--- config.mk ---
export PLATFORM = asap7
export DESIGN_NAME = spi_slave
export DESIGN_NICKNAME = d
export VERILOG_FILES = /design/src/rtl/spi_pkg.sv /design/src/rtl/spi_sync_edge.sv /design/src/rtl/spi_slave.sv
export SDC_FILE = /design/constraint.sdc
export NUM_CORES = 1
export LEC_CHECK = 0
export ABC_AREA = 0
export BUFFER_PORTS_ARGS = -buffer_cell BUFx2_ASAP7_75t_R
export CORE_ASPECT_RATIO = 1.5
export CORE_MARGIN = 1
export CORE_UTILIZATION = 50
export CORNER = WC
export DETAILED_ROUTE_END_ITERATION = 6
export GPL_TIMING_DRIVEN = 0
export PLACE_DENSITY_LB_ADDON = 0.2
export SLEW_MARGIN = 15
export SYNTH_ARGS = -nofsm -noshare
export SYNTH_HDL_FRONTEND = slang
export SYNTH_SLANG_ARGS = --single-unit
--- constraint.sdc ---
# times in ps, capacitances in fF
create_clock -name clk -period 960 [get_ports clk]
set_input_delay 192 -clock clk [delete_from_list [all_inputs] [get_ports clk]]
set_output_delay 192 -clock clk [all_outputs]
set_load 0.5 [all_outputs]
--- src/rtl/spi_pkg.sv ---
// spi_pkg: widths and default idle byte shared by the SPI master and slave
package spi_pkg;
  localparam int SPI_BITS = 8;
  localparam int CNT_W = 3;
  localparam logic [SPI_BITS-1:0] DEFAULT_TX = 8'hFF;
endpackage

--- src/rtl/spi_sync_edge.sv ---
// spi_sync_edge: 2-flop synchronizer with rise/fall pulses against a third registered copy
module spi_sync_edge (
  input  logic clk,
  input  logic reset_l,
  input  logic d,
  output logic q,
  output logic rise,
  output logic fall
);
  logic [2:0] sh_q, sh_d;
  // shift the async input through the synchronizer and edge-history stages
  always_comb sh_d = {sh_q[1:0], d};
  // synchronizer register
  always_ff @(posedge clk or negedge reset_l)
    if (!reset_l) sh_q <= '0;
    else sh_q <= sh_d;
  assign q = sh_q[1];
  assign rise = sh_q[1] & ~sh_q[2];
  assign fall = ~sh_q[1] & sh_q[2];
endmodule

--- src/rtl/spi_slave.sv ---
// spi_slave: mode-0 byte-wide SPI target with single-entry tx holding register; SPI_SLAVE_OVERRUN_EN adds sticky error flags
module spi_slave
  import spi_pkg::*;
#(
  parameter logic [SPI_BITS-1:0] DEFAULT_TX = spi_pkg::DEFAULT_TX
) (
  input  logic                clk,
  input  logic                reset_l,
  input  logic                spi_clk,
  input  logic                spi_cs_l,
  input  logic                spi_din,
  output logic                spi_dout,
  output logic                spi_dout_en,
  input  logic [SPI_BITS-1:0] tx_data,
  input  logic                tx_valid,
  output logic                tx_ready,
  output logic [SPI_BITS-1:0] rx_data,
  output logic                rx_valid,
  output logic                busy
`ifdef SPI_SLAVE_OVERRUN_EN
  ,
  output logic                rx_overrun,
  output logic                tx_underrun,
  input  logic                err_clr,
  input  logic                rx_ack
`endif
);
  logic clk_s, clk_rise, clk_fall, cs_s, cs_rise, cs_fall, din_s;
  logic act_rise, act_fall, cs_edge, byte_done, load, accept;
  logic busy_q, busy_d, pend_q, pend_d, full_q, full_d, rx_valid_q, rx_valid_d;
  logic [CNT_W-1:0] rx_cnt_q, rx_cnt_d;
  logic [SPI_BITS-1:0] rx_sh_q, rx_sh_d, rx_data_q, rx_data_d, tx_sh_q, tx_sh_d, hold_q, hold_d;

  spi_sync_edge u_clk (.clk(clk), .reset_l(reset_l), .d(spi_clk), .q(clk_s), .rise(clk_rise), .fall(clk_fall));
  spi_sync_edge u_cs (.clk(clk), .reset_l(reset_l), .d(spi_cs_l), .q(cs_s), .rise(cs_rise), .fall(cs_fall));
  spi_sync_edge u_din (.clk(clk), .reset_l(reset_l), .d(spi_din), .q(din_s), .rise(), .fall());

  // next-state for select tracking, rx shifting, tx loading/shifting and the holding register
  always_comb begin
    act_rise = busy_q & ~cs_rise & clk_rise & clk_s;
    act_fall = busy_q & ~cs_rise & clk_fall & ~cs_s;
    cs_edge = cs_fall | cs_rise;
    byte_done = act_rise & (rx_cnt_q == CNT_W'(SPI_BITS - 1));
    load = cs_fall | (act_fall & pend_q);
    accept = tx_valid & ~full_q;
    busy_d = cs_fall | (busy_q & ~cs_rise);
    rx_sh_d = act_rise ? {rx_sh_q[SPI_BITS-2:0], din_s} : rx_sh_q;
    rx_cnt_d = cs_edge ? '0 : act_rise ? rx_cnt_q + 1'b1 : rx_cnt_q;
    rx_data_d = byte_done ? rx_sh_d : rx_data_q;
    rx_valid_d = byte_done;
    pend_d = cs_edge ? 1'b0 : byte_done ? 1'b1 : load ? 1'b0 : pend_q;
    tx_sh_d = load ? (full_q ? hold_q : DEFAULT_TX) : act_fall ? {tx_sh_q[SPI_BITS-2:0], 1'b0} : tx_sh_q;
    hold_d = accept ? tx_data : hold_q;
    full_d = accept | (full_q & ~load);
  end

  // state registers
  always_ff @(posedge clk or negedge reset_l)
    if (!reset_l) begin
      busy_q <= 1'b0;
      pend_q <= 1'b0;
      full_q <= 1'b0;
      rx_valid_q <= 1'b0;
      rx_cnt_q <= '0;
      rx_sh_q <= '0;
      rx_data_q <= '0;
      tx_sh_q <= '0;
      hold_q <= '0;
    end else begin
      busy_q <= busy_d;
      pend_q <= pend_d;
      full_q <= full_d;
      rx_valid_q <= rx_valid_d;
      rx_cnt_q <= rx_cnt_d;
      rx_sh_q <= rx_sh_d;
      rx_data_q <= rx_data_d;
      tx_sh_q <= tx_sh_d;
      hold_q <= hold_d;
    end

  assign busy = busy_q;
  assign spi_dout_en = busy_q;
  assign spi_dout = busy_q & tx_sh_q[SPI_BITS-1];
  assign tx_ready = ~full_q;
  assign rx_data = rx_data_q;
  assign rx_valid = rx_valid_q;

`ifdef SPI_SLAVE_OVERRUN_EN
  logic unread_q, unread_d, ovr_q, ovr_d, und_q, und_d;
  // a byte is unread from its strobe until acked; a new strobe over an unread byte is an overrun
  always_comb begin
    unread_d = rx_valid_q | (unread_q & ~rx_ack);
    ovr_d = (rx_valid_q & unread_q & ~rx_ack) | (ovr_q & ~err_clr);
    und_d = (load & ~full_q) | (und_q & ~err_clr);
  end
  // sticky error flags
  always_ff @(posedge clk or negedge reset_l)
    if (!reset_l) begin
      unread_q <= 1'b0;
      ovr_q <= 1'b0;
      und_q <= 1'b0;
    end else begin
      unread_q <= unread_d;
      ovr_q <= ovr_d;
      und_q <= und_d;
    end
  assign rx_overrun = ovr_q;
  assign tx_underrun = und_q;
`endif
endmodule
==> impl_results.md, run 1 <==
- Outcome: finished, final reports clean
- Worst hold stages: 1
- Clock buffer depth: 2
- Crit path launch type: flip-flop
- Fmax: 2000 MHz
- Yosys cell types: 26
- CTS clk-pin slew, worst paths: 61 ps
- Die area: 98.4 µm²
- Largest area contributor in the netlist: DFFASRHQNx1
- Crit-path slowest cell: DFFASRHQNx1
- Fin Hold WS: 60.7 ps
- First-pass GRT wire length: 807 µm
- Most common cell in the synthesized netlist: DFFASRHQNx1
- Critical path required time: 768 ps
- Synth Warn #: 1
- WP buf/inv: 3
- Top cells by count, synth: DFFASRHQNx1 (46), INVx1 (26), OA21x2 (25), AOI21x1 (22), AND2x2 (16)
- Number of cell rows: 35
- Switching Share: 30.5%
- Synth Instances: 194
- Share of cells above drive strength 1: 39.0%
- Via count: 1872
- CP Depth: 3
- Lkg Pwr: 353 nW
- Logic pwr share: 24.2%
- DR iter-0 viols: 43
- Synthesis-to-layout area growth: 21.0%
- Sequential cell area fraction in the yosys report: 56.0%
- Largest net degree at the start of global routing: 47
- Asr flop ratio synth: 100%
- Clock root buffer master: BUFx2
- Horiz. Die Dim: 8.44 µm
- Util after Layout: 62.5%
- Io pins: 27
- Worst Skew: 8.25 ps
- Crit path max-delay family: flip-flops
- Final Cycle Share: 52.0%
- Initial DRT Pass Iterations: 2
- Synth Flop Type: DFFASRHQNx1
- Dominant cells by area after synthesis: DFFASRHQNx1 (56%), AOI21x1 (8.2%), OA21x2 (8.2%)
- Critical path class: reg2out
- Worst path cell trace: INVx1 > BUFx2 > BUFx2
- Register area: 17.4 µm²
- Postcts setup bufs: 0
- Starting density of the core: 51.7%
- Nets: 286
- Footprint of the multi-input gates: 11.4 µm²
- Clock Sinks: 46
- Antenna-violating nets left: 0
- Final TNS setup: 0 ps
- Share of total power in sequential cells: 54.0%
- Worst skew pair latency: 82 ps
- CTS Hold Buffers Added: 0
- Max incr delay on CP: 125 ps
- Max Cap Viol: 0
- Worst vdd ir: 743 µV
- CTS buffer count: 5
- Core box area: 60.2 µm²
- Power Dens Cells: 2550 nW/µm²
- Hold crit path type: reg2reg
- Vias per inst: 5.47
- Grt total ovfl: 0
- Residual DRC count: 0
- Final setup fails: 0
- Slew @ Worst Pin: 210 ps
- RSZ-0062 raised after global routing: false
- PortBufs: 26
- GRT Util Overall: 6.37%
- CP dominant cell by count: BUFx2
- Pins over their slew limit: 0
- Min Tclk post-route: 499 ps
- Clk pwr share: 21.8%
- Pint: 0.0663 mW
- Number of global-route vias before repair: 1905
- Worst setup EP type: primary output
- Fillcell total: 322
- WL final: 466 µm
- Reg2Reg Depth: 5
- WL/cell: 1.36 µm
- Switch Pwr: 0.0292 mW
- Crit Path Max Fanout: 4
- Synthesis-stage register bit count: 46
- GP Congestion: 0.520
- H-tree depth: 2
- Slew headroom: 34.4%
- Yosys top cell area share: 56.0%
- Syn avg cell area: 0.160 µm²
- DIE HEIGHT: 11.7 µm
- Post-Syn Area: 31.1 µm²
- Antenna cells: 0
- Resize count post-CTS: 0
- Fin. Hold Viols: 0
- CTS tree: built
- HPWL after DPL: 350 µm
- Critical path arrival: 307 ps
## state kept, by name, indices dropped and copies added, names as in the netlist
| name | flops |
|---|---|
| pend_q | 1 |
| rx_sh_q | 7 |
| u_clk.sh_q | 3 |
| u_cs.sh_q | 3 |
| u_din.sh_q | 2 |
| busy | 1 |
| rx_data | 8 |
| rx_valid | 1 |
| tx_sh_q | 8 |
| hold_q | 8 |
| rx_cnt_q | 3 |
| full_q | 1 |
## layout by cell type, fill, tap and decap left out, types with 4 or more instances in the layout
cell type	n
DFFASRHQNx1	46
TIEHIx1	46
BUFx2	37
INVx1	26
OA21x2	25
AOI21x1	22
AND2x2	16
AO21x1	10
NAND2x1	10
OA211x2	9
BUFx3	4
## layout make-up
| class | count | share of cell area (%) |
|---|---|---|
| buffer | 11 | 2.44 |
| clock buffer | 6 | 1.43 |
| timing repair buffer | 26 | 5.07 |
| inverter | 28 | 3.41 |
| tie | 46 | 5.34 |
| clock inverter | 1 | 0.194 |
| tap | 70 | 5.42 |
| sequential | 46 | 46.3 |
| multi-input combinational | 108 | 30.4 |
## power by group through the flow
stage	Clock, mW	Combinational, mW	Sequential [mW]
6_report	0.0209	0.0232	0.0518
5_1_grt	0.0221	0.0245	0.0524
4_1_cts	0.0210	0.0232	0.0519
3_5_place_dp	0	0.0231	0.0531
3_3_place_gp	0	0.0229	0.0530
2_1_floorplan	0	0.0198	0.0521
## cell families (layout without fill, tap and decap cells)
family                   Yosys count  in the layout  share of synthesized area, %
XOR/XNOR                           2              2                          1.03
AO/OA/AOI/OAI                     72             72                          25.6
AND/OR/NAND/NOR                   33             33                          9.65
buffers and inverters             39             72                          7.08
other                              1             46                         0.141
flip-flops                        46             46                          56.0
adder cells (fa/ha/maj)            1              1                         0.422
## per-stage QoR
stage / cell area, µm² / setup WS (ps) / power [mW] / instances
CTS: 37.6 / 458 / 0.0961 / 342
floorplan: 33.1 / 580 / 0.0719 / 239
detailed placement: 37.0 / 529 / 0.0762 / 335
global placement: 37.0 / 530 / 0.0758 / 335
finish: 37.6 / 461 / 0.0958 / 342
global route: 37.6 / 445 / 0.0990 / 342
## final timing paths
check                                 to           from  slack [ps]
setup reg to reg                  pend_q           busy         582
max in group asynchronous     tx_sh_q[1]        reset_l         771
setup / recovery             spi_dout_en           busy         461
hold / removal             u_din.sh_q[1]  u_din.sh_q[0]          61
hold reg to reg            u_din.sh_q[1]  u_din.sh_q[0]          61
min in group asynchronous     rx_data[6]        reset_l         135
## per-layer routing
metal	vias up	GRT usage [%]	wire length [µm]
M3	53	15.1	269
M6	0	0	0
M5	0	2.20	15
M1	737	-	-
M4	14	2.61	31
M7	-	0	0
M2	1068	10.9	149
(Power assumes the default switching activity.)
==> run 2, diff against run 1 <==
clock period = 476 ps   (was 960 ps; I/O delays follow)
==> run 2 against run 1 <==
  * Sequential power grew 100%
  * Register-to-register slack lost 480 ps
  * Clock-buffer cell count is the same
  * Sequential share of layout area shrank 0.27 points
  * First-iteration DRC count rose by 2.3%
  * Clock power up 100%
  * Hold slack worse by 34 ps
  * Setup slack worse by 390 ps
  * Largest power group unchanged
==> impl_results.md, run 2 (synthesis gave the netlist of run 1 again) <==
- Outcome: finished, final reports clean
- Crit-path slowest cell: DFFASRHQNx1
- Postcts setup bufs: 0
- Clock Sinks: 46
- WL/cell: 1.35 µm
- M4 Routed Length: 32 µm
- Critical path class: reg2out
- Most frequent cells in the layout: DFFASRHQNx1 (46), TIEHIx1 (46), BUFx2 (40)
- H-tree depth: 2
- Clock root buffer master: BUFx2
- Share of cells above drive strength 1: 39.6%
- Number of cell rows: 35
- Pins over their slew limit: 0
- Antenna cells: 0
- Placed cells: 335
- Largest net degree at the start of global routing: 47
- CTS clk-pin slew, worst paths: 62 ps
- Via count: 1888
- Io pins: 27
- Starting density of the core: 51.7%
- Clock buffer depth: 2
- Final Cycle Share: 84.6%
- Grt total ovfl: 0
- Nets: 289
- CTS buffer count: 5
- Final Non-Filler Cells: 345
- Initial DRT Pass Iterations: 2
- WL M3: 269 µm
- Hold crit path type: in2reg
- Core box area: 60.2 µm²
- Worst vdd ir: 1500 µV
- First-pass GRT wire length: 807 µm
- Flop2flop setup slack: 98 ps
- Slew headroom: 34.5%
- Critical path arrival: 307 ps
- Worst skew pair latency: 82 ps
- Switch Pwr: 0.0591 mW
- Max incr delay on CP: 125 ps
- DIE HEIGHT: 11.7 µm
- Vias per inst: 5.47
- Lkg Pwr: 356 nW
- Residual DRC count: 0
- PortBufs: 26
- Min Tclk post-route: 403 ps
- Die area: 98.4 µm²
- M2 WL: 149 µm
- DR top layer: M5
- Antenna-violating nets left: 0
- GP Congestion: 0.520
- Fin. Hold Viols: 0
- Worst Skew: 8.38 ps
- Synthesis-to-layout area growth: 21.7%
- Resize count post-CTS: 0
- Max Cap Viol: 0
- CTS tree: built
- CP dominant cell by count: BUFx2
- Switching Share: 30.6%
- Final TNS setup: 0 ps
- Worst setup EP type: primary output
- Crit Path Max Fanout: 4
- Pint: 0.134 mW
- Share of total power in sequential cells: 54.0%
- Worst path cell trace: INVx1 > BUFx2 > BUFx2
- GRT Util Overall: 6.37%
- Logic pwr share: 24.2%
- RSZ-0062 raised after global routing: false
- WL final: 466 µm
- Fmax: 2480 MHz
- Slew @ Worst Pin: 209 ps
- DR iter-0 viols: 44
- Crit path launch type: flip-flop
- Critical path required time: 381 ps
- Power Dens Cells: 5110 nW/µm²
- HPWL after DPL: 350 µm
- Clk pwr share: 21.8%
- CTS Hold Buffers Added: 2
- Util after Layout: 62.9%
- Final setup fails: 0
- Horiz. Die Dim: 8.44 µm
- Number of global-route vias before repair: 1905
## run 2: cell types whose count changed in the layout (fill, tap and decap cells not counted), sizes merged
cell / previous run / this run
BUF: 43 / 46
## run 2: worst max-delay path, delay by kind of cell (launching register included)
kind,cells,cell delay [ps]
flip-flops,1,125
buffers and inverters,3,100
## run 2: path summary, 6_finish.rpt
check                         startpoint            end  cells after the start
setup / recovery                    busy    spi_dout_en                      3
hold / removal                   spi_din  u_din.sh_q[0]                      2
setup reg to reg                    busy         pend_q                      5
hold reg to reg            u_din.sh_q[0]  u_din.sh_q[1]                      1
max in group asynchronous        reset_l     tx_sh_q[1]                      1
min in group asynchronous        reset_l     rx_data[6]                      1
## run 2: per-layer routing
layer / up-vias / global-route usage (%)
M1: 743 / -
M2: 1076 / 10.9
M3: 55 / 15.1
M4: 14 / 2.61
M5: 0 / 2.20
M6: 0 / 0
M7: - / 0
## run 2: metrics by stage
| stage | cell area (µm²) | setup WS, ps | total power [mW] | hold WS [ps] |
|---|---|---|---|---|
| after global placement | 37.0 | 110 | 0.153 | 67.4 |
| final | 37.9 | 73.5 | 0.193 | 26.9 |
| after floorplan | 33.1 | 131 | 0.145 | 67.0 |
| after detailed placement | 37.0 | 107 | 0.153 | 68.5 |
| after CTS | 37.8 | 70.5 | 0.194 | 0.129 |
| after global routing | 37.9 | 57.7 | 0.200 | 20.6 |
## run 2: final cells by class
class	count	area, µm²
Buffer	11	0.919
Clock buffer	6	0.539
Clock inverter	1	0.0729
Fill cell	325	22.4
Inverter	28	1.28
Multi-Input combinational cell	108	11.4
Sequential cell	46	17.4
Tap cell	70	2.04
Tie cell	46	2.01
Timing Repair Buffer	29	2.13
## run 2: power groups by stage
| stage | clock [mW] | combinational (mW) | sequential (mW) |
|---|---|---|---|
| final | 0.0422 | 0.0468 | 0.104 |
| after global routing | 0.0447 | 0.0495 | 0.105 |
| after global placement | 0 | 0.0459 | 0.107 |
| after detailed placement | 0 | 0.0464 | 0.107 |
| after floorplan | 0 | 0.0397 | 0.105 |
| after CTS | 0.0424 | 0.0469 | 0.105 |
==> run 3, diff against run 2 <==
ABC_AREA = 1   (was 0)
clock period = 329 ps   (was 476 ps; I/O delays follow)
==> run 3 against run 2 <==
  * The run now ends with setup timing unresolved
  * Global-route usage is 0.25 points higher
  * Hold slack worse by 20 ps
  * Non-clock buffer count is 32 higher
  * Die area is 7.9% higher
  * Highest routed layer unchanged
==> impl_results.md, run 3 <==
- Share of total power in sequential cells: 47.9%
- Crit-path slowest cell: DFFASRHQNx1
- Critical path required time: 396 ps
- Final TNS setup: -315 ps
- Overall power: 0.350 mW
- Nets: 344
- Synth Instances: 213
- Worst setup EP type: flip-flop
- Grt total ovfl: 0
- Power Dens Cells: 7800 nW/µm²
- Antenna-violating nets left: 0
- Sequential cell area fraction in the yosys report: 52.1%
- Synth Flop Type: DFFASRHQNx1
- Crit path launch type: flip-flop
- CTS tree: built
- DR iter-0 viols: 44
- Residual DRC count: 0
- Busiest grt layer: M3
- Post-Syn Area: 34.2 µm²
- GP Congestion: 0.505
- Critical path arrival: 417 ps
- Max incr delay on CP: 115 ps
- Largest net degree at the start of global routing: 48
- RR Startpoint: busy
- H-tree depth: 2
- Synth Warn #: 1
- Yosys top cell area share: 52.1%
- Pins over their slew limit: 0
- Placed cells: 359
- CTS clk-pin slew, worst paths: 63 ps
- Slew headroom: 34.4%
- M2 Use GR: 12.0%
- PortBufs: 26
- Asr flop ratio synth: 100%
- RSZ-0062 raised after global routing: true
- Crit Path Max Fanout: 5
- Clock Sinks: 47
- Switch Pwr: 0.122 mW
- Worst path cell trace: INVx2 > BUFx3 > OAI21x1 > NOR2x2 > BUFx3 > XOR2x2 > NOR2x1
- Dominant cells by area after synthesis: DFFASRHQNx1 (52%), NAND2x1 (7.4%), OAI21x1 (6.5%)
- GRT Util Overall: 6.62%
- Largest area contributor in the netlist: DFFASRHQNx1
- Commonest non-fill, non-tap cell in the layout: BUFx2
- Vias per inst: 5.15
- Fin. Hold Viols: 0
- CP dominant cell by count: BUFx3
- First-pass GRT wire length: 912 µm
- Most frequent cells in the layout: BUFx2 (55), DFFASRHQNx1 (47), TIEHIx1 (47)
- HPWL after DPL: 356 µm
- WL/cell: 1.29 µm
- Worst setup path endpoint: rx_cnt_q[0]
- Fmax: 2860 MHz
- Critical path class: reg2reg
- M3 Track Usage GR: 15.2%
- Worst Skew: 9.13 ps
- Switching Share: 34.8%
- Final Cycle Share: 106%
- CTS buffer count: 5
- Number of global-route vias before repair: 2127
- Post-Place Setup Slack: -82.7 ps
- Final Non-Filler Cells: 405
- Worst skew pair latency: 85 ps
- Die area: 106 µm²
- Worst Slack Setup Final: -21.2 ps
- Syn avg cell area: 0.161 µm²
- Synthesis-stage register bit count: 47
- Initial DRT Pass Iterations: 2
- Core box area: 66.9 µm²
- Synthesis-to-layout area growth: 31.0%
- Final setup fails: 28
- Yosys cell types: 24
- Slew @ Worst Pin: 210 ps
- Io pins: 27
- M4 capacity usage during global routing: 2.55%
- Clk pwr share: 19.1%
- Worst vdd ir: 2200 µV
- Failing checks: setup timing
- Critical path startpoint: busy
- Critical R2R Capture: rx_cnt_q[0]
- Reg2Reg Depth: 7
- Max Cap Viol: 0
- Most common cell in the synthesized netlist: DFFASRHQNx1
- Lkg Pwr: 419 nW
- Antenna cells: 0
- Flop2flop setup slack: -21 ps
- Top cells by count, synth: DFFASRHQNx1 (47), NAND2x1 (29), INVx1 (28), OAI21x1 (19), AOI21x1 (18)
- Via count: 2087
- Outcome: finished with violations
- Hold crit path type: in2async
- Fin Hold WS: 6.71 ps
- Clock buffer depth: 2
- Share of cells above drive strength 1: 36.6%
- Clock root buffer master: BUFx2
- Number of cell rows: 37
- WL final: 523 µm
- Pint: 0.228 mW
- Horiz. Die Dim: 8.75 µm
- Starting density of the core: 51.1%
- Logic pwr share: 33.0%
- Min Tclk post-route: 350 ps
- DIE HEIGHT: 12.1 µm
## run 3: changes by cell type in the layout (fill, tap and decap cells not counted), sizes merged, moves of 9 or more
cell | previous run | this run
AND2 | 16 | 1
BUF | 46 | 80
NAND2 | 11 | 32
NAND3 | 0 | 10
NOR2 | 3 | 14
OA21 | 25 | 7
OA211 | 9 | 0
OAI21 | 2 | 19
## run 3: through the flow
step / area (µm²) / util (%)
floorplan: 36.4 / -
global placement: 40.5 / 60.5
detailed placement: 40.5 / 60.5
CTS: 43.4 / 64.9
global route: 44.8 / 67.0
finish: 44.8 / 67.0
## run 3: power groups by stage
| stage | Combinational [mW] | Clock [mW] | Sequential [mW] |
|---|---|---|---|
| 5_1_grt | 0.122 | 0.0724 | 0.169 |
| 2_1_floorplan | 0.0853 | 0 | 0.169 |
| 4_1_cts | 0.109 | 0.0679 | 0.168 |
| 3_5_place_dp | 0.0987 | 0 | 0.172 |
| 6_report | 0.115 | 0.0669 | 0.167 |
| 3_3_place_gp | 0.0977 | 0 | 0.171 |
## run 3: layout make-up
type / count / area [µm²]
sequential: 47 / 17.8
tie: 47 / 2.06
fill: 392 / 22.1
timing repair buffer: 64 / 5.16
inverter: 33 / 1.63
multi-input combinational: 124 / 14.4
tap: 74 / 2.16
clock buffer: 8 / 0.714
buffer: 8 / 0.904
## run 3: metal layers
layer	vias up	share of wire, %	wire length [µm]
M3	61	59	307
M1	852	-	-
M6	0	0	0
M2	1157	33	170
M5	0	2.5	13
M4	17	5.9	31
M7	-	0	0
## run 3: worst min path at each step
stage / from / endpoint / slack [ps]
finish: reset_l / rx_data[2] / 7
global route: reset_l / rx_data[2] / 3
CTS: tx_data[7] / hold_q[7] / 3
detailed placement: u_clk.sh_q[0] / u_clk.sh_q[1] / 68
global placement: u_cs.sh_q[0] / u_cs.sh_q[1] / 67
floorplan: reset_l / busy / 38
## run 3: cells by family (layout without fill, tap and decap cells)
group	after synthesis	after routing	share of synthesized area [%]
xor+xnor	4	4	1.88
simple gates	67	67	20.9
flops	47	47	52.1
compound gates	53	53	18.2
other cells	1	47	0.128
buf+inv	41	113	6.82
## run 3: timing repair
action,CTS,global route
hold endpoints to repair,5,5
setup buffers,15,8
hold buffers,8,5
gates cloned,1,1
resized for setup,18,9
setup endpoints to repair,42,37
pin swaps,7,12
## run 3: critical path: cells and delay by family, from the launching register on
family                 cells  cell delay (ps)
flip-flops                 1              115
buffers and inverters      3               97
AND/OR/NAND/NOR            2               53
XOR/XNOR                   1               40
AO/OA/AOI/OAI              1               26
